This run uses the IHP SG13G2 PDK with a modified .lib file. The gates' delay, capacitance and power values were changed, so the results differ from those of the original IHP SG13G2. The other PDK files (.lef, .gds, wire RC) are unchanged.

[src/rtl/clksel_pkg.sv]
// Shared definitions for the clock-select sequencer: FSM state encoding and
// clockgenerator sel codes.
package clksel_pkg;

    localparam int DEFAULT_CNT_W = 5;

    localparam logic [2:0] SEL_OFF   = 3'b000;
    localparam logic [2:0] SEL_DIV1  = 3'b001;
    localparam logic [2:0] SEL_DIV2  = 3'b010;
    localparam logic [2:0] SEL_DIV4  = 3'b011;
    localparam logic [2:0] SEL_DIV8  = 3'b100;
    localparam logic [2:0] SEL_DIV16 = 3'b101;
    localparam logic [2:0] SEL_DIV32 = 3'b110;
    localparam logic [2:0] SEL_HIGH  = 3'b111;

    typedef enum logic [2:0] {
        ST_IDLE   = 3'd0,
        ST_ALIGN  = 3'd1,
        ST_GATE   = 3'd2,
        ST_SWITCH = 3'd3,
        ST_SETTLE = 3'd4,
        ST_ACK    = 3'd5
    } state_e;

endpackage

[src/rtl/clksel_arb.sv]
// Fixed-priority two-requester arbiter: requester 0 wins. Grant and code are
// latched only while enabled, so they stay stable for a whole switch sequence.
module clksel_arb
    import clksel_pkg::*;
(
    input  logic       clk_i,
    input  logic       rst_i,
    input  logic       en_i,
    input  logic       req0_i,
    input  logic [2:0] code0_i,
    input  logic       req1_i,
    input  logic [2:0] code1_i,
    output logic       req_any_o,
    output logic [2:0] win_code_o,
    output logic [2:0] cur_code_o,
    output logic       grant_o
);

    logic       grant_q, grant_d;
    logic [2:0] code_q, code_d;

    assign req_any_o  = req0_i | req1_i;
    assign win_code_o = req0_i ? code0_i : code1_i;

    always_comb begin
        grant_d = grant_q;
        code_d  = code_q;
        if (en_i && req_any_o) begin
            grant_d = ~req0_i;
            code_d  = win_code_o;
        end
    end

    always_ff @(posedge clk_i) begin
        if (rst_i) begin
            grant_q <= 1'b0;
            code_q  <= SEL_OFF;
        end else begin
            grant_q <= grant_d;
            code_q  <= code_d;
        end
    end

    assign cur_code_o = code_q;
    assign grant_o    = grant_q;

endmodule

[src/rtl/clksel_sequencer.sv]
// Glitch-free sel switching for clockgenerator: align to divider wrap, gate, switch,
// settle, ack. Define CLKSEL_SWCNT_EN to add the saturating sw_count output.
module clksel_sequencer
    import clksel_pkg::*;
#(
    parameter int         SETTLE_CYCLES = 4,
    parameter logic [2:0] RESET_SEL     = SEL_DIV1,
    parameter int         CNT_W         = DEFAULT_CNT_W
) (
    input  logic       clkin,
    input  logic       rst,
    input  logic       req0,
    input  logic [2:0] code0,
    input  logic       req1,
    input  logic [2:0] code1,
    output logic       ack0,
    output logic       ack1,
    output logic [2:0] sel_out,
    output logic       div_clr,
    output logic       gate_en,
    output logic       busy
`ifdef CLKSEL_SWCNT_EN
    ,
    output logic [7:0] sw_count
`endif
);

    localparam logic [3:0] SETTLE_LAST = 4'(SETTLE_CYCLES - 1);

    state_e             state_q, state_d;
    logic [CNT_W-1:0]   phase_q, phase_d;
    logic [3:0]         settle_q, settle_d;
    logic [2:0]         sel_q, sel_d;
    logic               gate_q, gate_d;

    logic       req_any;
    logic [2:0] win_code;
    logic [2:0] cur_code;
    logic       grant;

    clksel_arb u_arb (
        .clk_i      (clkin),
        .rst_i      (rst),
        .en_i       (state_q == ST_IDLE),
        .req0_i     (req0),
        .code0_i    (code0),
        .req1_i     (req1),
        .code1_i    (code1),
        .req_any_o  (req_any),
        .win_code_o (win_code),
        .cur_code_o (cur_code),
        .grant_o    (grant)
    );

    always_comb begin
        state_d  = state_q;
        phase_d  = phase_q + CNT_W'(1);
        settle_d = settle_q;
        sel_d    = sel_q;
        case (state_q)
            ST_IDLE: begin
                if (req_any) state_d = (win_code == sel_q) ? ST_ACK : ST_ALIGN;
            end
            ST_ALIGN: begin
                if (&phase_q) state_d = ST_GATE;
            end
            ST_GATE: begin
                // sel is loaded here so it is already stable during SWITCH
                state_d = ST_SWITCH;
                sel_d   = cur_code;
            end
            ST_SWITCH: begin
                state_d  = ST_SETTLE;
                phase_d  = '0;
                settle_d = '0;
            end
            ST_SETTLE: begin
                if (settle_q == SETTLE_LAST) state_d = ST_ACK;
                else                         settle_d = settle_q + 4'd1;
            end
            ST_ACK:  state_d = ST_IDLE;
            default: state_d = ST_IDLE;
        endcase
        // Gate enable is registered from the next state so the clock gate sees a clean level
        gate_d = !(state_d inside {ST_GATE, ST_SWITCH, ST_SETTLE});
    end

    always_ff @(posedge clkin) begin
        if (rst) begin
            state_q  <= ST_IDLE;
            phase_q  <= '0;
            settle_q <= '0;
            sel_q    <= RESET_SEL;
            gate_q   <= 1'b1;
        end else begin
            state_q  <= state_d;
            phase_q  <= phase_d;
            settle_q <= settle_d;
            sel_q    <= sel_d;
            gate_q   <= gate_d;
        end
    end

    assign sel_out = sel_q;
    assign gate_en = gate_q;
    assign div_clr = (state_q == ST_SWITCH);
    assign ack0    = (state_q == ST_ACK) && !grant;
    assign ack1    = (state_q == ST_ACK) && grant;
    assign busy    = (state_q != ST_IDLE);

`ifdef CLKSEL_SWCNT_EN
    logic [7:0] swcnt_q, swcnt_d;

    always_comb begin
        swcnt_d = swcnt_q;
        if (state_q == ST_SWITCH && swcnt_q != 8'hFF) swcnt_d = swcnt_q + 8'd1;
    end

    always_ff @(posedge clkin) begin
        if (rst) swcnt_q <= 8'd0;
        else     swcnt_q <= swcnt_d;
    end

    assign sw_count = swcnt_q;
`endif

endmodule

[config.mk]
export PLATFORM = ihp-sg13g2
export DESIGN_NAME = clksel_sequencer
export DESIGN_NICKNAME = d
export VERILOG_FILES = /design/src/rtl/clksel_pkg.sv /design/src/rtl/clksel_arb.sv /design/src/rtl/clksel_sequencer.sv
export SDC_FILE = /design/constraint.sdc
export NUM_CORES = 1
export LEC_CHECK = 0
export BUFFER_PORTS_ARGS = -buffer_cell sg13g2_buf_2
export CAP_MARGIN = 0
export CORE_MARGIN = 17
export CORE_UTILIZATION = 40
export DETAILED_ROUTE_END_ITERATION = 16
export HOLD_SLACK_MARGIN = 0.06
export LIB_FILES = /design/modified/sg13g2_stdcell_typ_1p20V_25C.lib
export PLACE_DENSITY = 0.62
export SETUP_SLACK_MARGIN = 0.3
export SLEW_MARGIN = 15
export SYNTH_ARGS = -nofsm -noshare
export SYNTH_HDL_FRONTEND = slang
export SYNTH_HIERARCHICAL = 1
export SYNTH_SLANG_ARGS = --single-unit
[constraint.sdc]
create_clock -name clkin -period 1 [get_ports clkin]
set_input_delay 0.1 -clock clkin [delete_from_list [all_inputs] [get_ports clkin]]
set_output_delay 0.1 -clock clkin [all_outputs]
set_load 0.02 [all_outputs]
[ihp-sg13g2_excerpts/config.mk]
# Some lines of ihp-sg13g2/config.mk
# A value set with ?= is a default, which the design's own settings replace.
export DONT_USE_CELLS += \
sg13g2_lgcp_1 \
sg13g2_sighold \
sg13g2_slgcp_1 \
sg13g2_dfrbp_2
export IO_PLACER_V ?= Metal2
export IO_PLACER_H ?= Metal3
export CORE_MARGIN ?= 17.5
export PLACE_DENSITY ?= 0.65
export MIN_ROUTING_LAYER    ?= Metal2
export MAX_ROUTING_LAYER    ?= Metal5
[ihp-sg13g2_excerpts/tech.lef]
# Some lines of ihp-sg13g2/lef/sg13g2_tech.lef
LAYER Metal2
  TYPE ROUTING ;
  DIRECTION VERTICAL ;
  PITCH 0.48 ;
  WIDTH 0.20 ;
END Metal2
LAYER Metal3
  TYPE ROUTING ;
  DIRECTION HORIZONTAL ;
  PITCH 0.42 ;
  WIDTH 0.20 ;
END Metal3
LAYER Metal4
  TYPE ROUTING ;
  DIRECTION VERTICAL ;
  PITCH 0.48 ;
  WIDTH 0.20 ;
END Metal4
LAYER Metal5
  TYPE ROUTING ;
  DIRECTION HORIZONTAL ;
  PITCH 0.42 ;
  WIDTH 0.20 ;
END Metal5
# Some lines of ihp-sg13g2/lef/sg13g2_stdcell.lef
SITE CoreSite
  CLASS CORE ;
  SIZE 0.48 BY 3.78 ;
END CoreSite
[ihp-sg13g2_excerpts/setRC.tcl]
# Some lines of ihp-sg13g2/setRC.tcl
# Resistance in kohm and capacitance in pF, per um of wire. Final timing uses extracted values instead.
set_layer_rc -layer Metal2 -resistance 2.53519E-03 -capacitance 1.69121E-04
set_layer_rc -layer Metal3 -resistance 1.54329E-03 -capacitance 1.82832E-04
set_layer_rc -layer Metal4 -resistance 6.31424E-04 -capacitance 1.66454E-04
set_layer_rc -layer Metal5 -resistance 6.84051E-04 -capacitance 8.57431E-05
set_wire_rc -signal -resistance 2.07259E-03 -capacitance 1.73072E-04
set_wire_rc -clock -resistance 2.48603E-03 -capacitance 1.44812E-04
[ihp-sg13g2_excerpts/modified/cells.lib]
/* modified .lib (not the original values) */
/* Excerpt of the modified library that the flow read. Cells: for some kinds of gate, the type with
   the most total area after synthesis of run 1. Some cells of the worst setup path after layout of
   run 1 are included. Some of that path's arcs have their delay table, with only the index points
   near the path's slews and loads. Of an arc's conditions, only those that set its delay on the
   path are kept. The other tables are samples, cut to their first index points. Everything else is
   left out. */
/* /design/modified/sg13g2_stdcell_typ_1p20V_25C.lib (modified) */
library (sg13g2_stdcell_typ_1p20V_25C) {
  delay_model : table_lookup;
  capacitive_load_unit (1,pf);
  leakage_power_unit : "1pW";
  time_unit : "1ns";
  voltage_unit : "1V";
  nom_voltage : 1.2;
  power_lut_template (POWER_7x7ds1) {
    variable_1 : input_transition_time;
    variable_2 : total_output_net_capacitance;
  }
  lu_table_template (TIMING_DELAY_7x7ds1) {
    variable_1 : input_net_transition;
    variable_2 : total_output_net_capacitance;
  }
  power_lut_template (passive_POWER_7x1ds1) {
    variable_1 : input_transition_time;
  }
  cell (sg13g2_a21oi_1) {
    area : 9.072;
    cell_leakage_power : 74.41;
    pin (Y) {
      direction : "output";
      function : "!((A1*A2)+B1)";
      max_capacitance : 0.3;
      internal_power () {
        related_pin : "B1";
        rise_power (POWER_7x7ds1) {
          index_1 ("0.0186, 0.0966, 0.174");
          index_2 ("0.001, 0.0234");
          values ( \
            "0.00176382, 0.00211574", \
            "0.00171707, 0.00192001", \
            "0.00183819, 0.0018598" \
          );
        }
      }
    }
    pin (A1) {
      direction : "input";
      capacitance : 0.00310434;
      rise_capacitance : 0.0030755;
      fall_capacitance : 0.00313318;
    }
    pin (A2) {
      direction : "input";
      capacitance : 0.00314097;
      rise_capacitance : 0.00318869;
      fall_capacitance : 0.00309325;
    }
    pin (B1) {
      direction : "input";
      capacitance : 0.00296464;
      rise_capacitance : 0.00303726;
      fall_capacitance : 0.00289202;
    }
  }
  cell (sg13g2_a221oi_1) {
    area : 14.5152;
    pin (Y) {
      direction : "output";
      function : "!((A1*A2)+(B1*B2)+C1)";
      max_capacitance : 0.3;
      timing () {
        related_pin : "B1";
        timing_sense : negative_unate;
        timing_type : combinational;
        when : "(A1 * !A2 * B2 * !C1)";
        cell_rise (TIMING_DELAY_7x7ds1) {
          index_1 ("0.0186, 0.0966");
          index_2 ("0.001, 0.0234, 0.039");
          values ( \
            "0.0973443, 0.302157, 0.442463", \
            "0.124547, 0.332469, 0.473384" \
          );
        }
      }
    }
    pin (A1) {
      direction : "input";
      capacitance : 0.00305555;
      rise_capacitance : 0.00302949;
      fall_capacitance : 0.00308161;
    }
    pin (A2) {
      direction : "input";
      capacitance : 0.00309254;
      rise_capacitance : 0.00314228;
      fall_capacitance : 0.00304282;
    }
    pin (B1) {
      direction : "input";
      capacitance : 0.00301227;
      rise_capacitance : 0.0030037;
      fall_capacitance : 0.00302084;
    }
    pin (B2) {
      direction : "input";
      capacitance : 0.00311121;
      rise_capacitance : 0.00317781;
      fall_capacitance : 0.00304462;
    }
    pin (C1) {
      direction : "input";
      capacitance : 0.00294158;
      rise_capacitance : 0.00302137;
      fall_capacitance : 0.00286178;
    }
  }
  cell (sg13g2_and2_1) {
    area : 9.072;
    pin (X) {
      direction : "output";
      function : "(A*B)";
      max_capacitance : 0.3;
      timing () {
        related_pin : "B";
        timing_sense : positive_unate;
        timing_type : combinational;
        cell_fall (TIMING_DELAY_7x7ds1) {
          index_1 ("0.0186, 0.0966");
          index_2 ("0.001, 0.0234, 0.039");
          values ( \
            "0.0448547, 0.0861144, 0.111703", \
            "0.0710771, 0.113162, 0.138856" \
          );
        }
      }
    }
    pin (A) {
      direction : "input";
      capacitance : 0.00251713;
      rise_capacitance : 0.00251893;
      fall_capacitance : 0.00251533;
    }
    pin (B) {
      direction : "input";
      capacitance : 0.00251076;
      rise_capacitance : 0.0025636;
      fall_capacitance : 0.00245791;
    }
  }
  cell (sg13g2_and4_1) {
    area : 14.5152;
    cell_leakage_power : 153.428;
    pin (X) {
      direction : "output";
      function : "(A*B*C*D)";
      max_capacitance : 0.3;
    }
    pin (A) {
      direction : "input";
      capacitance : 0.00234607;
      rise_capacitance : 0.00233284;
      fall_capacitance : 0.00235931;
    }
    pin (B) {
      direction : "input";
      capacitance : 0.00247083;
      rise_capacitance : 0.00250496;
      fall_capacitance : 0.0024367;
    }
    pin (C) {
      direction : "input";
      capacitance : 0.00246628;
      rise_capacitance : 0.00250962;
      fall_capacitance : 0.00242294;
    }
    pin (D) {
      direction : "input";
      capacitance : 0.00247416;
      rise_capacitance : 0.00252685;
      fall_capacitance : 0.00242146;
    }
  }
  cell (sg13g2_buf_1) {
    area : 7.2576;
    pin (X) {
      direction : "output";
      function : "A";
      max_capacitance : 0.3;
      timing () {
        related_pin : "A";
        timing_sense : positive_unate;
        timing_type : combinational;
        cell_rise (TIMING_DELAY_7x7ds1) {
          index_1 ("0.0186, 0.0966, 0.174, 0.3294, 0.6408");
          index_2 ("0.001, 0.0234, 0.039");
          values ( \
            "0.0685872, 0.159135, 0.21927", \
            "0.114505, 0.205935, 0.266167", \
            "0.143227, 0.235675, 0.295793", \
            "0.183413, 0.279732, 0.339737", \
            "0.237437, 0.343631, 0.403121" \
          );
        }
      }
    }
    pin (A) {
      direction : "input";
      capacitance : 0.00226339;
      rise_capacitance : 0.00229273;
      fall_capacitance : 0.00223405;
    }
  }
  cell (sg13g2_buf_8) {
    area : 23.5872;
    cell_leakage_power : 595.713;
    pin (X) {
      direction : "output";
      function : "A";
      max_capacitance : 2.4;
    }
    pin (A) {
      direction : "input";
      capacitance : 0.00856578;
      rise_capacitance : 0.00870885;
      fall_capacitance : 0.00842272;
    }
  }
  cell (sg13g2_dfrbpq_1) {
    area : 48.9888;
    cell_leakage_power : 352.256;
    pin (Q) {
      direction : "output";
      function : "IQ";
      max_capacitance : 0.3;
    }
    pin (CLK) {
      direction : "input";
      capacitance : 0.0034621;
      rise_capacitance : 0.00371169;
      fall_capacitance : 0.00317091;
      internal_power () {
        rise_power (passive_POWER_7x1ds1) {
          index_1 ("0.0186, 0.0966, 0.174");
          values ( \
            "0.0086165, 0.00831519, 0.00833578" \
          );
        }
      }
    }
    pin (D) {
      direction : "input";
      capacitance : 0.00177452;
      rise_capacitance : 0.00176191;
      fall_capacitance : 0.00178715;
    }
    pin (RESET_B) {
      direction : "input";
      capacitance : 0.00635832;
      rise_capacitance : 0.00637074;
      fall_capacitance : 0.00634798;
    }
    ff (IQ,IQN) {
      clear : "RESET_B'";
      clocked_on : "CLK";
      next_state : "D";
    }
  }
  cell (sg13g2_dfrbpq_2) {
    area : 50.8032;
    pin (Q) {
      direction : "output";
      function : "IQ";
      max_capacitance : 0.6;
      timing () {
        related_pin : "CLK";
        timing_sense : non_unate;
        timing_type : rising_edge;
        cell_rise (TIMING_DELAY_7x7ds1) {
          index_1 ("0.0186, 0.0966, 0.174");
          index_2 ("0.001, 0.0468, 0.078");
          values ( \
            "0.20265, 0.289486, 0.342193", \
            "0.248084, 0.33491, 0.387576", \
            "0.279165, 0.365972, 0.418589" \
          );
        }
      }
    }
    pin (CLK) {
      direction : "input";
      capacitance : 0.00347382;
      rise_capacitance : 0.00372384;
      fall_capacitance : 0.00318214;
    }
    pin (D) {
      direction : "input";
      capacitance : 0.0017791;
      rise_capacitance : 0.00176666;
      fall_capacitance : 0.00179155;
    }
    pin (RESET_B) {
      direction : "input";
      capacitance : 0.0064134;
      rise_capacitance : 0.00642635;
      fall_capacitance : 0.00640261;
    }
    ff (IQ,IQN) {
      clear : "RESET_B'";
      clocked_on : "CLK";
      next_state : "D";
    }
  }
  cell (sg13g2_inv_1) {
    area : 5.4432;
    cell_leakage_power : 77.4939;
    pin (Y) {
      direction : "output";
      function : "!(A)";
      max_capacitance : 0.3;
      timing () {
        related_pin : "A";
        timing_sense : negative_unate;
        timing_type : combinational;
        cell_rise (TIMING_DELAY_7x7ds1) {
          index_1 ("0.0186, 0.0966, 0.174");
          index_2 ("0.001, 0.0234");
          values ( \
            "0.0158348, 0.0653706", \
            "0.0306717, 0.0980818", \
            "0.0380837, 0.123993" \
          );
        }
      }
    }
    pin (A) {
      direction : "input";
      capacitance : 0.00295347;
      rise_capacitance : 0.00300678;
      fall_capacitance : 0.00290018;
    }
  }
  cell (sg13g2_mux2_2) {
    area : 19.9584;
    cell_leakage_power : 262.898;
    pin (X) {
      direction : "output";
      function : "(!S*A0)+(S*A1)";
      max_capacitance : 0.6;
      timing () {
        related_pin : "A0";
        timing_sense : positive_unate;
        timing_type : combinational;
        cell_rise (TIMING_DELAY_7x7ds1) {
          index_1 ("0.0186, 0.0966, 0.174");
          index_2 ("0.001, 0.0468, 0.078");
          values ( \
            "0.110714, 0.206347, 0.260728", \
            "0.157057, 0.253241, 0.307532", \
            "0.190725, 0.288928, 0.343202" \
          );
        }
      }
    }
    pin (A0) {
      direction : "input";
      capacitance : 0.00243943;
      rise_capacitance : 0.00247416;
      fall_capacitance : 0.00240469;
    }
    pin (A1) {
      direction : "input";
      capacitance : 0.00253024;
      rise_capacitance : 0.00256509;
      fall_capacitance : 0.00249538;
    }
    pin (S) {
      direction : "input";
      capacitance : 0.00443712;
      rise_capacitance : 0.00447797;
      fall_capacitance : 0.00439626;
    }
  }
  cell (sg13g2_nand2_1) {
    area : 7.2576;
    cell_leakage_power : 90.9951;
    pin (Y) {
      direction : "output";
      function : "!(A*B)";
      max_capacitance : 0.3;
      timing () {
        related_pin : "A";
        timing_sense : negative_unate;
        timing_type : combinational;
        cell_rise (TIMING_DELAY_7x7ds1) {
          index_1 ("0.0186, 0.0966");
          index_2 ("0.001, 0.0234");
          values ( \
            "0.0268072, 0.102495", \
            "0.0515726, 0.152825" \
          );
        }
      }
    }
    pin (A) {
      direction : "input";
      capacitance : 0.00236646;
      rise_capacitance : 0.00240066;
      fall_capacitance : 0.00233226;
    }
    pin (B) {
      direction : "input";
      capacitance : 0.00244206;
      rise_capacitance : 0.00253874;
      fall_capacitance : 0.00234536;
    }
  }
  cell (sg13g2_nor2_1) {
    area : 7.2576;
    cell_leakage_power : 79.6066;
    pin (Y) {
      direction : "output";
      function : "!(A+B)";
      max_capacitance : 0.3;
      internal_power () {
        related_pin : "B";
        rise_power (POWER_7x7ds1) {
          index_1 ("0.0186, 0.0966, 0.174");
          index_2 ("0.001, 0.0234");
          values ( \
            "0.00203968, 0.00242118", \
            "0.00196351, 0.00218989", \
            "0.00210421, 0.0021697" \
          );
        }
      }
    }
    pin (A) {
      direction : "input";
      capacitance : 0.00255417;
      rise_capacitance : 0.00253023;
      fall_capacitance : 0.00257811;
    }
    pin (B) {
      direction : "input";
      capacitance : 0.00245201;
      rise_capacitance : 0.00251393;
      fall_capacitance : 0.00239009;
    }
  }
  cell (sg13g2_nor2b_2) {
    area : 12.7008;
    pin (Y) {
      direction : "output";
      function : "!(A+!B_N)";
      max_capacitance : 0.6;
      timing () {
        related_pin : "A";
        timing_sense : negative_unate;
        timing_type : combinational;
        cell_fall (TIMING_DELAY_7x7ds1) {
          index_1 ("0.0186, 0.0966");
          index_2 ("0.001, 0.0468");
          values ( \
            "0.0168438, 0.064018", \
            "0.0330082, 0.102826" \
          );
        }
      }
    }
    pin (A) {
      direction : "input";
      capacitance : 0.00476419;
      rise_capacitance : 0.0048955;
      fall_capacitance : 0.00463288;
    }
    pin (B_N) {
      direction : "input";
      capacitance : 0.00225159;
      rise_capacitance : 0.00228902;
      fall_capacitance : 0.00221417;
    }
  }
  cell (sg13g2_o21ai_1) {
    area : 9.072;
    cell_leakage_power : 121.574;
    pin (Y) {
      direction : "output";
      function : "!((A1+A2)*B1)";
      max_capacitance : 0.3;
      timing () {
        related_pin : "A1";
        timing_sense : negative_unate;
        timing_type : combinational;
        cell_rise (TIMING_DELAY_7x7ds1) {
          index_1 ("0.0186, 0.0966, 0.174");
          index_2 ("0.001, 0.0234, 0.039");
          values ( \
            "0.0808782, 0.270589, 0.400491", \
            "0.115371, 0.309799, 0.440043", \
            "0.1378, 0.343356, 0.474077" \
          );
        }
      }
    }
    pin (A1) {
      direction : "input";
      capacitance : 0.00279839;
      rise_capacitance : 0.00287527;
      fall_capacitance : 0.0027215;
    }
    pin (A2) {
      direction : "input";
      capacitance : 0.0027727;
      rise_capacitance : 0.00292786;
      fall_capacitance : 0.00261754;
    }
    pin (B1) {
      direction : "input";
      capacitance : 0.00266399;
      rise_capacitance : 0.00273868;
      fall_capacitance : 0.0025893;
    }
  }
  cell (sg13g2_or2_1) {
    area : 9.072;
    cell_leakage_power : 75.8307;
    pin (X) {
      direction : "output";
      function : "(A+B)";
      max_capacitance : 0.3;
      timing () {
        related_pin : "A";
        timing_sense : positive_unate;
        timing_type : combinational;
        cell_rise (TIMING_DELAY_7x7ds1) {
          index_1 ("0.0186, 0.0966");
          index_2 ("0.001, 0.0234");
          values ( \
            "0.055803, 0.121118", \
            "0.0925951, 0.158428" \
          );
        }
      }
    }
    pin (A) {
      direction : "input";
      capacitance : 0.00241938;
      rise_capacitance : 0.00241011;
      fall_capacitance : 0.00242863;
    }
    pin (B) {
      direction : "input";
      capacitance : 0.00225118;
      rise_capacitance : 0.00230198;
      fall_capacitance : 0.00220036;
    }
  }
  cell (sg13g2_tiehi) {
    area : 7.2576;
    cell_leakage_power : 45.2916;
    pin (L_HI) {
      direction : "output";
      function : "1";
    }
  }
  cell (sg13g2_xor2_1) {
    area : 14.5152;
    cell_leakage_power : 221.78;
    pin (X) {
      direction : "output";
      function : "(A^B)";
      max_capacitance : 0.3;
      timing () {
        related_pin : "A";
        timing_sense : non_unate;
        timing_type : combinational;
        cell_rise (TIMING_DELAY_7x7ds1) {
          index_1 ("0.0186, 0.0966, 0.174");
          index_2 ("0.001, 0.0234");
          values ( \
            "0.0434574, 0.141094", \
            "0.0646313, 0.165588", \
            "0.077589, 0.186206" \
          );
        }
      }
    }
    pin (A) {
      direction : "input";
      capacitance : 0.00465367;
      rise_capacitance : 0.00470906;
      fall_capacitance : 0.00459827;
    }
    pin (B) {
      direction : "input";
      capacitance : 0.00415984;
      rise_capacitance : 0.00422558;
      fall_capacitance : 0.0040941;
    }
  }
}
(results with the modified .lib)
# The excerpt's cells in the synthesized netlist of run 1
[synth_cell_usage]
columns = ["lib_cell", "count", "area_um2"]
rows = [
  ["dfrbpq_1", 20, 979.8],
  ["nor2_1", 14, 101.6],
  ["a21oi_1", 9, 81.6],
  ["nand2_1", 10, 72.6],
  ["xor2_1", 5, 72.6],
  ["mux2_2", 3, 59.9],
  ["a221oi_1", 4, 58.1],
  ["inv_1", 6, 32.7],
  ["and4_1", 2, 29.0],
  ["and2_1", 3, 27.2],
  ["o21ai_1", 3, 27.2],
  ["buf_8", 1, 23.6],
  ["or2_1", 2, 18.1],
  ["tiehi", 2, 14.5],
  ["nor2b_2", 1, 12.7],
  ["buf_1", 1, 7.3],
  ["types not in the excerpt (10)", 28, 275.8],
  ["all cells", 114, 1894.2],
]

# Cell delays on the worst setup path of the routed design of run 1
# Extracted parasitics: loads include the wires, and delays are computed at the effective capacitance, not at the whole load.
[layout_launch]
path_type = "register to register"
launch_clock_arrival_ns = 0.2865
[layout_arcs]
columns = ["lib_cell", "pins", "edge_in_out", "input_wire_delay_ns", "in_slew_ns", "output_load_pF", "arc_delay_ns", "out_arrival_ns"]
rows = [
  ["dfrbpq_2", "CLK to Q", "rise to rise", 0.0000, 0.0947, 0.0180, 0.2789, 0.5654],
  ["buf_2", "A to X", "rise to rise", 0.0004, 0.0594, 0.0140, 0.1320, 0.6977],
  ["nor2b_2", "A to Y", "rise to fall", 0.0002, 0.0555, 0.0201, 0.0486, 0.7465],
  ["and2_1", "B to X", "fall to fall", 0.0001, 0.0400, 0.0038, 0.0573, 0.8039],
  ["a221oi_1", "B1 to Y", "fall to rise", 0.0000, 0.0171, 0.0147, 0.2224, 1.0263],
  ["buf_1", "A to X", "rise to rise", 0.0000, 0.2467, 0.0046, 0.1773, 1.2036],
  ["buf_1", "A to X", "rise to rise", 0.0000, 0.0509, 0.0034, 0.0974, 1.3010],
  ["nor2_1", "B to Y", "rise to fall", 0.0000, 0.0345, 0.0036, 0.0276, 1.3286],
]
[layout_capture]
t_arrival_ns = 1.3286
required_time_ns = 1.1694
setup_slack_ns = -0.1593

(results with the modified .lib)
==> results of run 1 <==
-- where the power goes --
part | internal, uW | switching [uW]
clock network | 86.0 | 197
logic | 81.4 | 99.2
registers | 859 | 14.9
-- cell families (layout without fill, tap and decap cells) --
logic type / count (synthesis) / in the layout / share of synthesized area
AOI/OAI and AO/OA: 16 / 16 / 0.0881
xor gates and xnor gates: 7 / 7 / 0.0536
buffers and inverters: 8 / 65 / 0.0335
DFF: 20 / 20 / 0.517
other: 2 / 20 / 0.00766
and+or+nand+nor: 58 / 58 / 0.268
muxes: 3 / 3 / 0.0316
-- cells in the mapped netlist (all sizes together) --
cell    number
nand2b       2
nor2b        8
o21ai        3
inv          6
buf          2
nor3         6
a221oi       4
nor4         1
xor2         5
mux2         3
nand4        2
tiehi        2
dfrbpq      20
and2         3
nor2        15
or2          3
nand3        5
a21oi        9
nand2       11
and4         2
xnor2        2
-- per-layer routing --
layer | vias to the layer above | wire length (um) | GRT usage
Metal5 | - | 0 | 0
Metal4 | 0 | 76 | 0
Metal3 | 23 | 1520 | 0.0822
Metal2 | 435 | 2250 | 0.142
Metal1 | 531 | - | -
-- per-stage QoR --
stage | total power, uW | instances | TNS, ps
after global placement | 1050 | 170 | -633
after detailed placement | 1050 | 170 | -632
after CTS | 1340 | 186 | -1290
final | 1340 | 189 | -1560
after floorplan | 998 | 132 | 0
after global routing | 1410 | 189 | -3010
-- flip-flops by register name, summed over array words and instances, names as in the netlist --
signal and flops:
phase_q 5, settle_q 4, sel_out 3, state_q 3
u_arb/cur_code_o 3, gate_en 1, u_arb/grant_o 1
-- critical path: stages, from the launching register on --
cell	delay, ps
dfrbpq_2	280
buf_2	130
nor2b_2	50
and2_1	60
a221oi_1	220
buf_1	180
buf_1	100
nor2_1	30
-- final cells by class --
type | instances | area [sq um]
fill | 227 | 1620
sequential | 20 | 994
multi-input combinational | 84 | 909
timing repair buffer | 51 | 613
tie | 20 | 145
clock buffer | 8 | 67.1
inverter | 6 | 34.5
-- path summary, 6_finish.rpt --
path / from / to / slack, ps / depth (start not counted)
hold / removal: rst / settle_q[1] / 20 / 2
setup / recovery: state_q[2] / state_q[0] / -160 / 7
hold reg to reg: u_arb/cur_code_o[0] / u_arb/cur_code_o[0] / 360 / 2
setup reg to reg: state_q[2] / state_q[0] / -160 / 7
-- what timing repair did --
| item | 4_1_cts | 5_1_grt |
|---|---|---|
| setup buffers | 8 | 3 |
| setup endpoints to repair | 28 | 28 |
| endpoints found under the hold margin | 2 | 2 |
| gates resized for setup | 19 | 13 |
| pin swaps | 4 | 7 |
==> impl_results.md, run 1 <==
- Insertion delay to the later sink of the worst-skew pair: 290 ps
- Leak: 0.0966 uW
- Largest area contributor in the netlist: dfrbpq_1
- Reg clk slew, reported paths: 90 ps
- Ys Warns: 4
- Peak supply drop: 0.00283 V
- Synthesis-stage register bit count: 20
- Startpoint types: flip-flop
- Area growth, synth to finish: 45.9%
- # DRC: 0
- GP Congestion: 0.452
- Arrival time of the worst setup path: 1330 ps
- Pre-CTS setup slack: -162 ps
- Port Buf Inserts: 17
- Sequential area share after synthesis: 0.517
- Commonest non-fill, non-tap cell in the layout: buf_1
- Failing checks: negative setup slack
- Die width: 103 um
- CTS Sinks: 20
- Max cap viols: 0
- Synth unique cells: 26
- First-pass GRT wire length: 6180 um
- Initial drt markers: 66
- CORE AREA: 4380 sq um
- Final setup viols: 17
- Initial core utilization: 0.432
- HPWL after DPL: 2790 um
- GRT Residual Overflow: 0
- Pin count of the biggest net entering global routing: 8
- DRT antenna net count: 0
- Final worst setup slack: -159 ps
- Placed Instance Area: 2360 sq um
- Die footprint: 10,600 sq um
- Hold WS: 23.1 ps
- Max-slew violations: 0
- H-tree levels: 2
- FP Rows: 17
- Worst slew margin: 0.883
- Worst Setup End Kind: flip-flop
- Synth area leaders: dfrbpq_1 (52%), nor2_1 (5.4%), a21oi_1 (4.3%), nand2_1 (3.8%), xor2_1 (3.8%)
- Antenna violations before repair: 0
- Worst-margin pin slew: 294 ps
- Clk_skew: 4.04 ps
- RSZ-0062 raised after global routing: yes
- Via count: 989
- Final Cycle Share: 1.16
- Fin area: 2760 sq um
- Die height: 103 um
- Worst Hold Class: in -> reg
- Total GRT Usage: 0.0541
- Root Driver: buf_2
- Tmin final: 1160 ps
- CTS Buffer Depth: 2
- Layout net count: 198
- Mapped Area: 1890 sq um
- Routed len/inst: 20.4 um
- CP Max Fanout: 4
- Total Wirelength: 3850 um
- Max-fanout violation count: 0
- Inserted Diodes: 0
- Post-Syn Instances: 114
- First-pass DRT Iterations: 4
- Status: finished with violations
- Final Util: 0.631
- Most frequent cells in the layout: buf_1 (28), tiehi (20), buf_2 (19)
- CTS tree: built
- Well Taps: 0
- Crit path kind: reg -> reg
- Final hold violations: 0
- Yosys top cell area share: 0.517
- Fmax achieved: 863 MHz
- Num ports: 18
- Share of cells above drive strength 1: 0.323
- Power density over the cells: 484 nW/um^2
- CP required: 1170 ps
- Num CTS Buffers: 5
- Vias in the first global route: 1,027
- Syn Area/Cell: 16.6 sq um
- Vias per inst: 5.23
No activity file was read; power rests on OpenSTA's default activity.
==> run 2, diff against run 1 <==
Settings changed: MAX_ROUTING_LAYER set to Metal4.
(results with the modified .lib)
==> run 2 against run 1 <==
Net effect: the run still ends with negative setup slack unresolved; die area unchanged; via count rose by 0.30%; sequential power about the same; routed wire length decreased by 0.60%.
==> impl_results.md, run 2 (synthesis gave the netlist of run 1 again) <==
- Root Driver: buf_2
- Top reg by flops: phase_q
- Fmax achieved: 864 MHz
- Routed len/inst: 20.2 um
- Commonest non-fill, non-tap cell in the layout: buf_1
- Worst-margin pin slew: 294 ps
- Flop-to-flop setup slack: -160 ps
- Final Cycle Share: 1.16
- CORE AREA: 4380 sq um
- Initial core utilization: 0.432
- Internal cell power: 1030 uW
- Max cap viols: 0
- Most frequent cells in the layout: buf_1 (28), tiehi (20), buf_2 (19)
- Crit Reg-Reg Endpoint: state_q[0]
- Die footprint: 10,600 sq um
- Most frequent CP cell: buf_1
- Fillers: 227
- Startpoint types: flip-flop
- Sw Ratio: 0.233
- H-tree levels: 2
- Die width: 103 um
- Worst Hold Class: in -> reg
- HP Start: rst
- Clock Power Share: 0.212
- Status: finished with violations
- Non-filler instance count after layout: 189
- Final worst setup slack: -157 ps
- Max reg flops: 5
- Peak supply drop: 0.00283 V
- Well Taps: 0
- Insertion delay to the later sink of the worst-skew pair: 290 ps
- Hold WS: 23.4 ps
- Setup TNS: -1550 ps
- Hold endpoint: settle_q[1]
- Hold depth: 2
- Metal3 WL: 1530 um
- Port Buf Inserts: 17
- Worst slew margin: 0.883
- CTS tree: built
- Layout net count: 198
- Leak: 0.0966 uW
- Vias in the first global route: 1,033
- CTS Sinks: 20
- Tmin final: 1160 ps
- Metal4 wire len: 107 um
- Worst Setup End Kind: flip-flop
- Critical Path Max Stage Delay: 280 ps
- Final setup viols: 17
- P_sw: 311 uW
- Num CTS Buffers: 5
- Arrival time of the worst setup path: 1330 ps
- Reg clk slew, reported paths: 90 ps
- RSZ-0062 raised after global routing: yes
- Reg2reg start: state_q[2]
- Final Util: 0.631
- Max-slew violations: 0
- Initial drt markers: 62
- Total GRT Usage: 0.0755
- Area of the multi-input gates: 909 sq um
- CTS Buffer Depth: 2
- Final hold violations: 0
- GRT Residual Overflow: 0
- HPWL after DPL: 2790 um
- Sequential fraction of design power: 0.653
- DRT antenna net count: 0
- Max-fanout violation count: 0
- CP cell instances: buf_2 -> nor2b_2 -> and2_1 -> a221oi_1 -> buf_1 -> buf_1 -> nor2_1
- GP Congestion: 0.555
- Register area: 994 sq um
- Num ports: 18
- First-pass DRT Iterations: 4
- Area growth, synth to finish: 45.9%
- Placed Cells: 170
- Via count: 992
- FP Rows: 17
- Vias per inst: 5.25
- CP Max Fanout: 4
- Clk_skew: 4.91 ps
- Total Wirelength: 3830 um
- Share of cells above drive strength 1: 0.323
- Failing checks: negative setup slack
- Metal2 Wirelength: 2190 um
- # DRC: 0
- First-pass GRT wire length: 6170 um
- CP max-delay cell: dfrbpq_2
- Comb power frac: 0.135
- Power density over the cells: 484 nW/um^2
- Worst R2R Path Depth: 7
- Antenna violations before repair: 0
- Registers with the most flip-flops: phase_q x5, settle_q x4
- Die height: 103 um
- Pin count of the biggest net entering global routing: 8
- CP required: 1170 ps
- Inserted Diodes: 0
- Crit path kind: reg -> reg
run 2: cell counts in the layout (fill, tap and decap cells not counted):
Identical to the previous run, type by type.
run 2: metrics by stage:
| stage | power (uW) | cell area [sq um] | setup WS [ps] |
|---|---|---|---|
| after detailed placement | 1050 | 2360 | -162 |
| after global routing | 1410 | 2760 | -280 |
| final | 1340 | 2760 | -157 |
| after global placement | 1050 | 2360 | -121 |
| after floorplan | 998 | 2070 | 37.2 |
| after CTS | 1340 | 2630 | -155 |
run 2: how the worst max path moves through the flow:
stage	from	to	slack [ps]
6_report	state_q[2]	state_q[0]	-160
3_5_place_dp	req0	settle_q[3]	-160
3_3_place_gp	req0	settle_q[2]	-120
5_1_grt	state_q[2]	settle_q[2]	-280
2_1_floorplan	phase_q[0]	settle_q[3]	40
4_1_cts	state_q[1]	ack1	-160
run 2: worst max-delay path: cells and delay by family, from the launching register on:
family | cells | cell delay, ps
AOI/OAI and AO/OA | 1 | 220
DFF | 1 | 280
and+or+nand+nor | 3 | 140
buffers and inverters | 3 | 410
run 2: power groups by stage:
stage	logic [uW]	clock network [uW]	registers, uW
6_report	180	283	873
5_1_grt	200	336	874
3_5_place_dp	158	0	895
2_1_floorplan	105	0	894
4_1_cts	174	298	872
3_3_place_gp	155	0	894
run 2: cell type report:
class	count	share of cell area
clock buffer	8	0.0243
inverter	6	0.0125
multi-input combinational	84	0.329
sequential	20	0.360
tie	20	0.0525
timing repair buffer	51	0.222
run 2: layer usage:
layer   share of wire  GRT usage  up-vias
Metal5              0          -        -
Metal4          0.028          0        0
Metal3           0.40     0.0822       28
Metal2           0.57      0.142      433
Metal1              -          -      531
run 2: timing repair:
action                                  4_1_cts  5_1_grt
setup buffers                                 8        3
endpoints found under the setup margin       28       28
pin swaps                                     4        7
endpoints found under the hold margin         2        2
resized for setup                            19       13
==> run 3, diff against run 2 <==
Settings changed: CELL_PAD_IN_SITES_DETAIL_PLACEMENT set to 1, CELL_PAD_IN_SITES_GLOBAL_PLACEMENT set to 2, CORE_UTILIZATION 40 to 33, PLACE_DENSITY 0.62 to 0.75.
(results with the modified .lib)
==> run 3 against run 2 <==
Net effect: the run still ends with negative setup slack unresolved; largest power group unchanged; sequential share of layout area is 1.2 points lower; count of clock-buffer cells in the layout stayed put; global-route usage is 0.36 points lower; non-clock buffer count is 9 higher; sequential power is 1% higher; routed wire length is 10% higher; first-iteration DRC count is 32% lower; via count is 0.60% higher; critical path depth is 1 higher; cell area is 3.4% higher.
==> impl_results.md, run 3 (synthesis gave the netlist of run 1 again) <==
- Area of the multi-input gates: 960 sq um
- Worst Setup SP: state_q[2]
- RSZ-0062 raised after global routing: yes
- Top reg by flops: phase_q
- Final Util: 0.528
- Via count: 998
- Max cap viols: 0
- Most frequent cells in the layout: buf_1 (37), tiehi (20), buf_2 (16)
- Reg clk slew, reported paths: 70 ps
- CP Max Fanout: 5
- Well Taps: 0
- Pin count of the biggest net entering global routing: 9
- Die footprint: 12,000 sq um
- Leak: 0.127 uW
- CTS Sinks: 20
- Metal2 Wirelength: 2600 um
- # DRC: 0
- Vias in the first global route: 1,041
- Initial drt markers: 42
- Total Wirelength: 4210 um
- Inserted Diodes: 0
- Arrival time of the worst setup path: 1330 ps
- Worst slew margin: 0.869
- CORE AREA: 5410 sq um
- Metal4 wire len: 0 um
- GRT Residual Overflow: 0
- Final worst setup slack: -183 ps
- Registers with the most flip-flops: phase_q x5, settle_q x4
- Worst Setup End Kind: flip-flop
- Fin area: 2860 sq um
- Num ports: 18
- Fillers: 371
- First-pass GRT wire length: 6660 um
- CTS tree: built
- Initial core utilization: 0.350
- Clk_skew: 5.99 ps
- CTS Buffer Depth: 2
- Root Driver: buf_4
- Power density over the cells: 510 nW/um^2
- Fmax achieved: 845 MHz
- Metal3 WL: 1610 um
- Area growth, synth to finish: 50.9%
- Placed Cells: 176
- FP Rows: 19
- Insertion delay to the later sink of the worst-skew pair: 280 ps
- Layout net count: 207
- Die width: 110 um
- Tmin final: 1180 ps
- DRT antenna net count: 0
- Final hold violations: 0
- GP Congestion: 0.541
- Final setup viols: 17
- Failing checks: negative setup slack
- Routed len/inst: 21.3 um
- CP required: 1140 ps
- Status: finished with violations
- Vias per inst: 5.04
- Peak supply drop: 0.00370 V
- Total GRT Usage: 0.0719
- Reg2reg start: state_q[2]
- Crit path kind: reg -> reg
- First-pass DRT Iterations: 3
- Commonest non-fill, non-tap cell in the layout: buf_1
- Max reg flops: 5
- Die height: 110 um
- Antenna violations before repair: 0
- Placed Instance Area: 2400 sq um
- HP Start: rst
- Non-filler instance count after layout: 198
- HPWL after DPL: 3160 um
- H-tree levels: 2
- Num CTS Buffers: 5
- Startpoint types: flip-flop
- Worst Hold Class: in -> reg
- Max-fanout violation count: 0
- Final Cycle Share: 1.18
- Share of cells above drive strength 1: 0.374
- Port Buf Inserts: 17
- Max-slew violations: 0
- Register area: 994 sq um
- Worst-margin pin slew: 329 ps
[run 3: cell count changes in the layout (fill, tap and decap cells not counted), moves of 3 or more]
cell	previous run	this run
nor2_1	13	8
buf_2	19	16
nor2_2	2	7
nor2b_2	3	6
nor2b_1	5	2
buf_4	0	5
buf_1	28	37
[run 3: what timing repair did]
item / in CTS / in global routing
endpoints found under the hold margin: 1 / 0
setup buffers: 9 / 5
gates resized for setup: 25 / 17
pin swaps: 13 / 6
cloned: 0 / 0
setup endpoints to repair: 28 / 28
[run 3: path summary, 6_finish.rpt]
| check | end | cells after the start | slack [ps] |
|---|---|---|---|
| setup / recovery | gate_en | 8 | -180 |
| hold / removal | settle_q[1] | 2 | 70 |
| setup reg to reg | gate_en | 8 | -180 |
| hold reg to reg | u_arb/cur_code_o[0] | 2 | 340 |
[run 3: area by class of cell]
| type | count | area share |
|---|---|---|
| sequential | 20 | 0.348 |
| tie | 20 | 0.0508 |
| multi-input combinational | 84 | 0.336 |
| clock buffer | 8 | 0.0330 |
| timing repair buffer | 60 | 0.220 |
| inverter | 6 | 0.0127 |
[run 3: where the power goes]
group	internal [uW]	switching [uW]
registers	866	15.9
logic	104	117
clock network	141	214
[run 3: worst max-delay path: stages, from the launching register on]
cell	delay [ps]
dfrbpq_2	290
nand2b_1	110
buf_1	120
buf_1	100
nor2_2	80
a221oi_1	70
nor2b_2	80
buf_1	130
a21oi_2	60
[run 3: per-stage QoR]
stage	setup WS (ps)	setup TNS (ps)	hold WS, ps	total power [uW]
2_1_floorplan	37.2	0	163	998
3_3_place_gp	-162	-1070	321	1060
3_5_place_dp	-176	-1260	325	1060
4_1_cts	-125	-929	57.5	1440
5_1_grt	-270	-3600	64.5	1530
6_report	-183	-1890	69.1	1460
[run 3: metal layers]
layer | up-vias | global-route usage | share of wire
Metal2 | 448 | 0.145 | 0.62
Metal3 | 0 | 0.0707 | 0.38
Metal1 | 550 | - | -
Metal4 | 0 | 0 | 0
Metal5 | - | - | 0
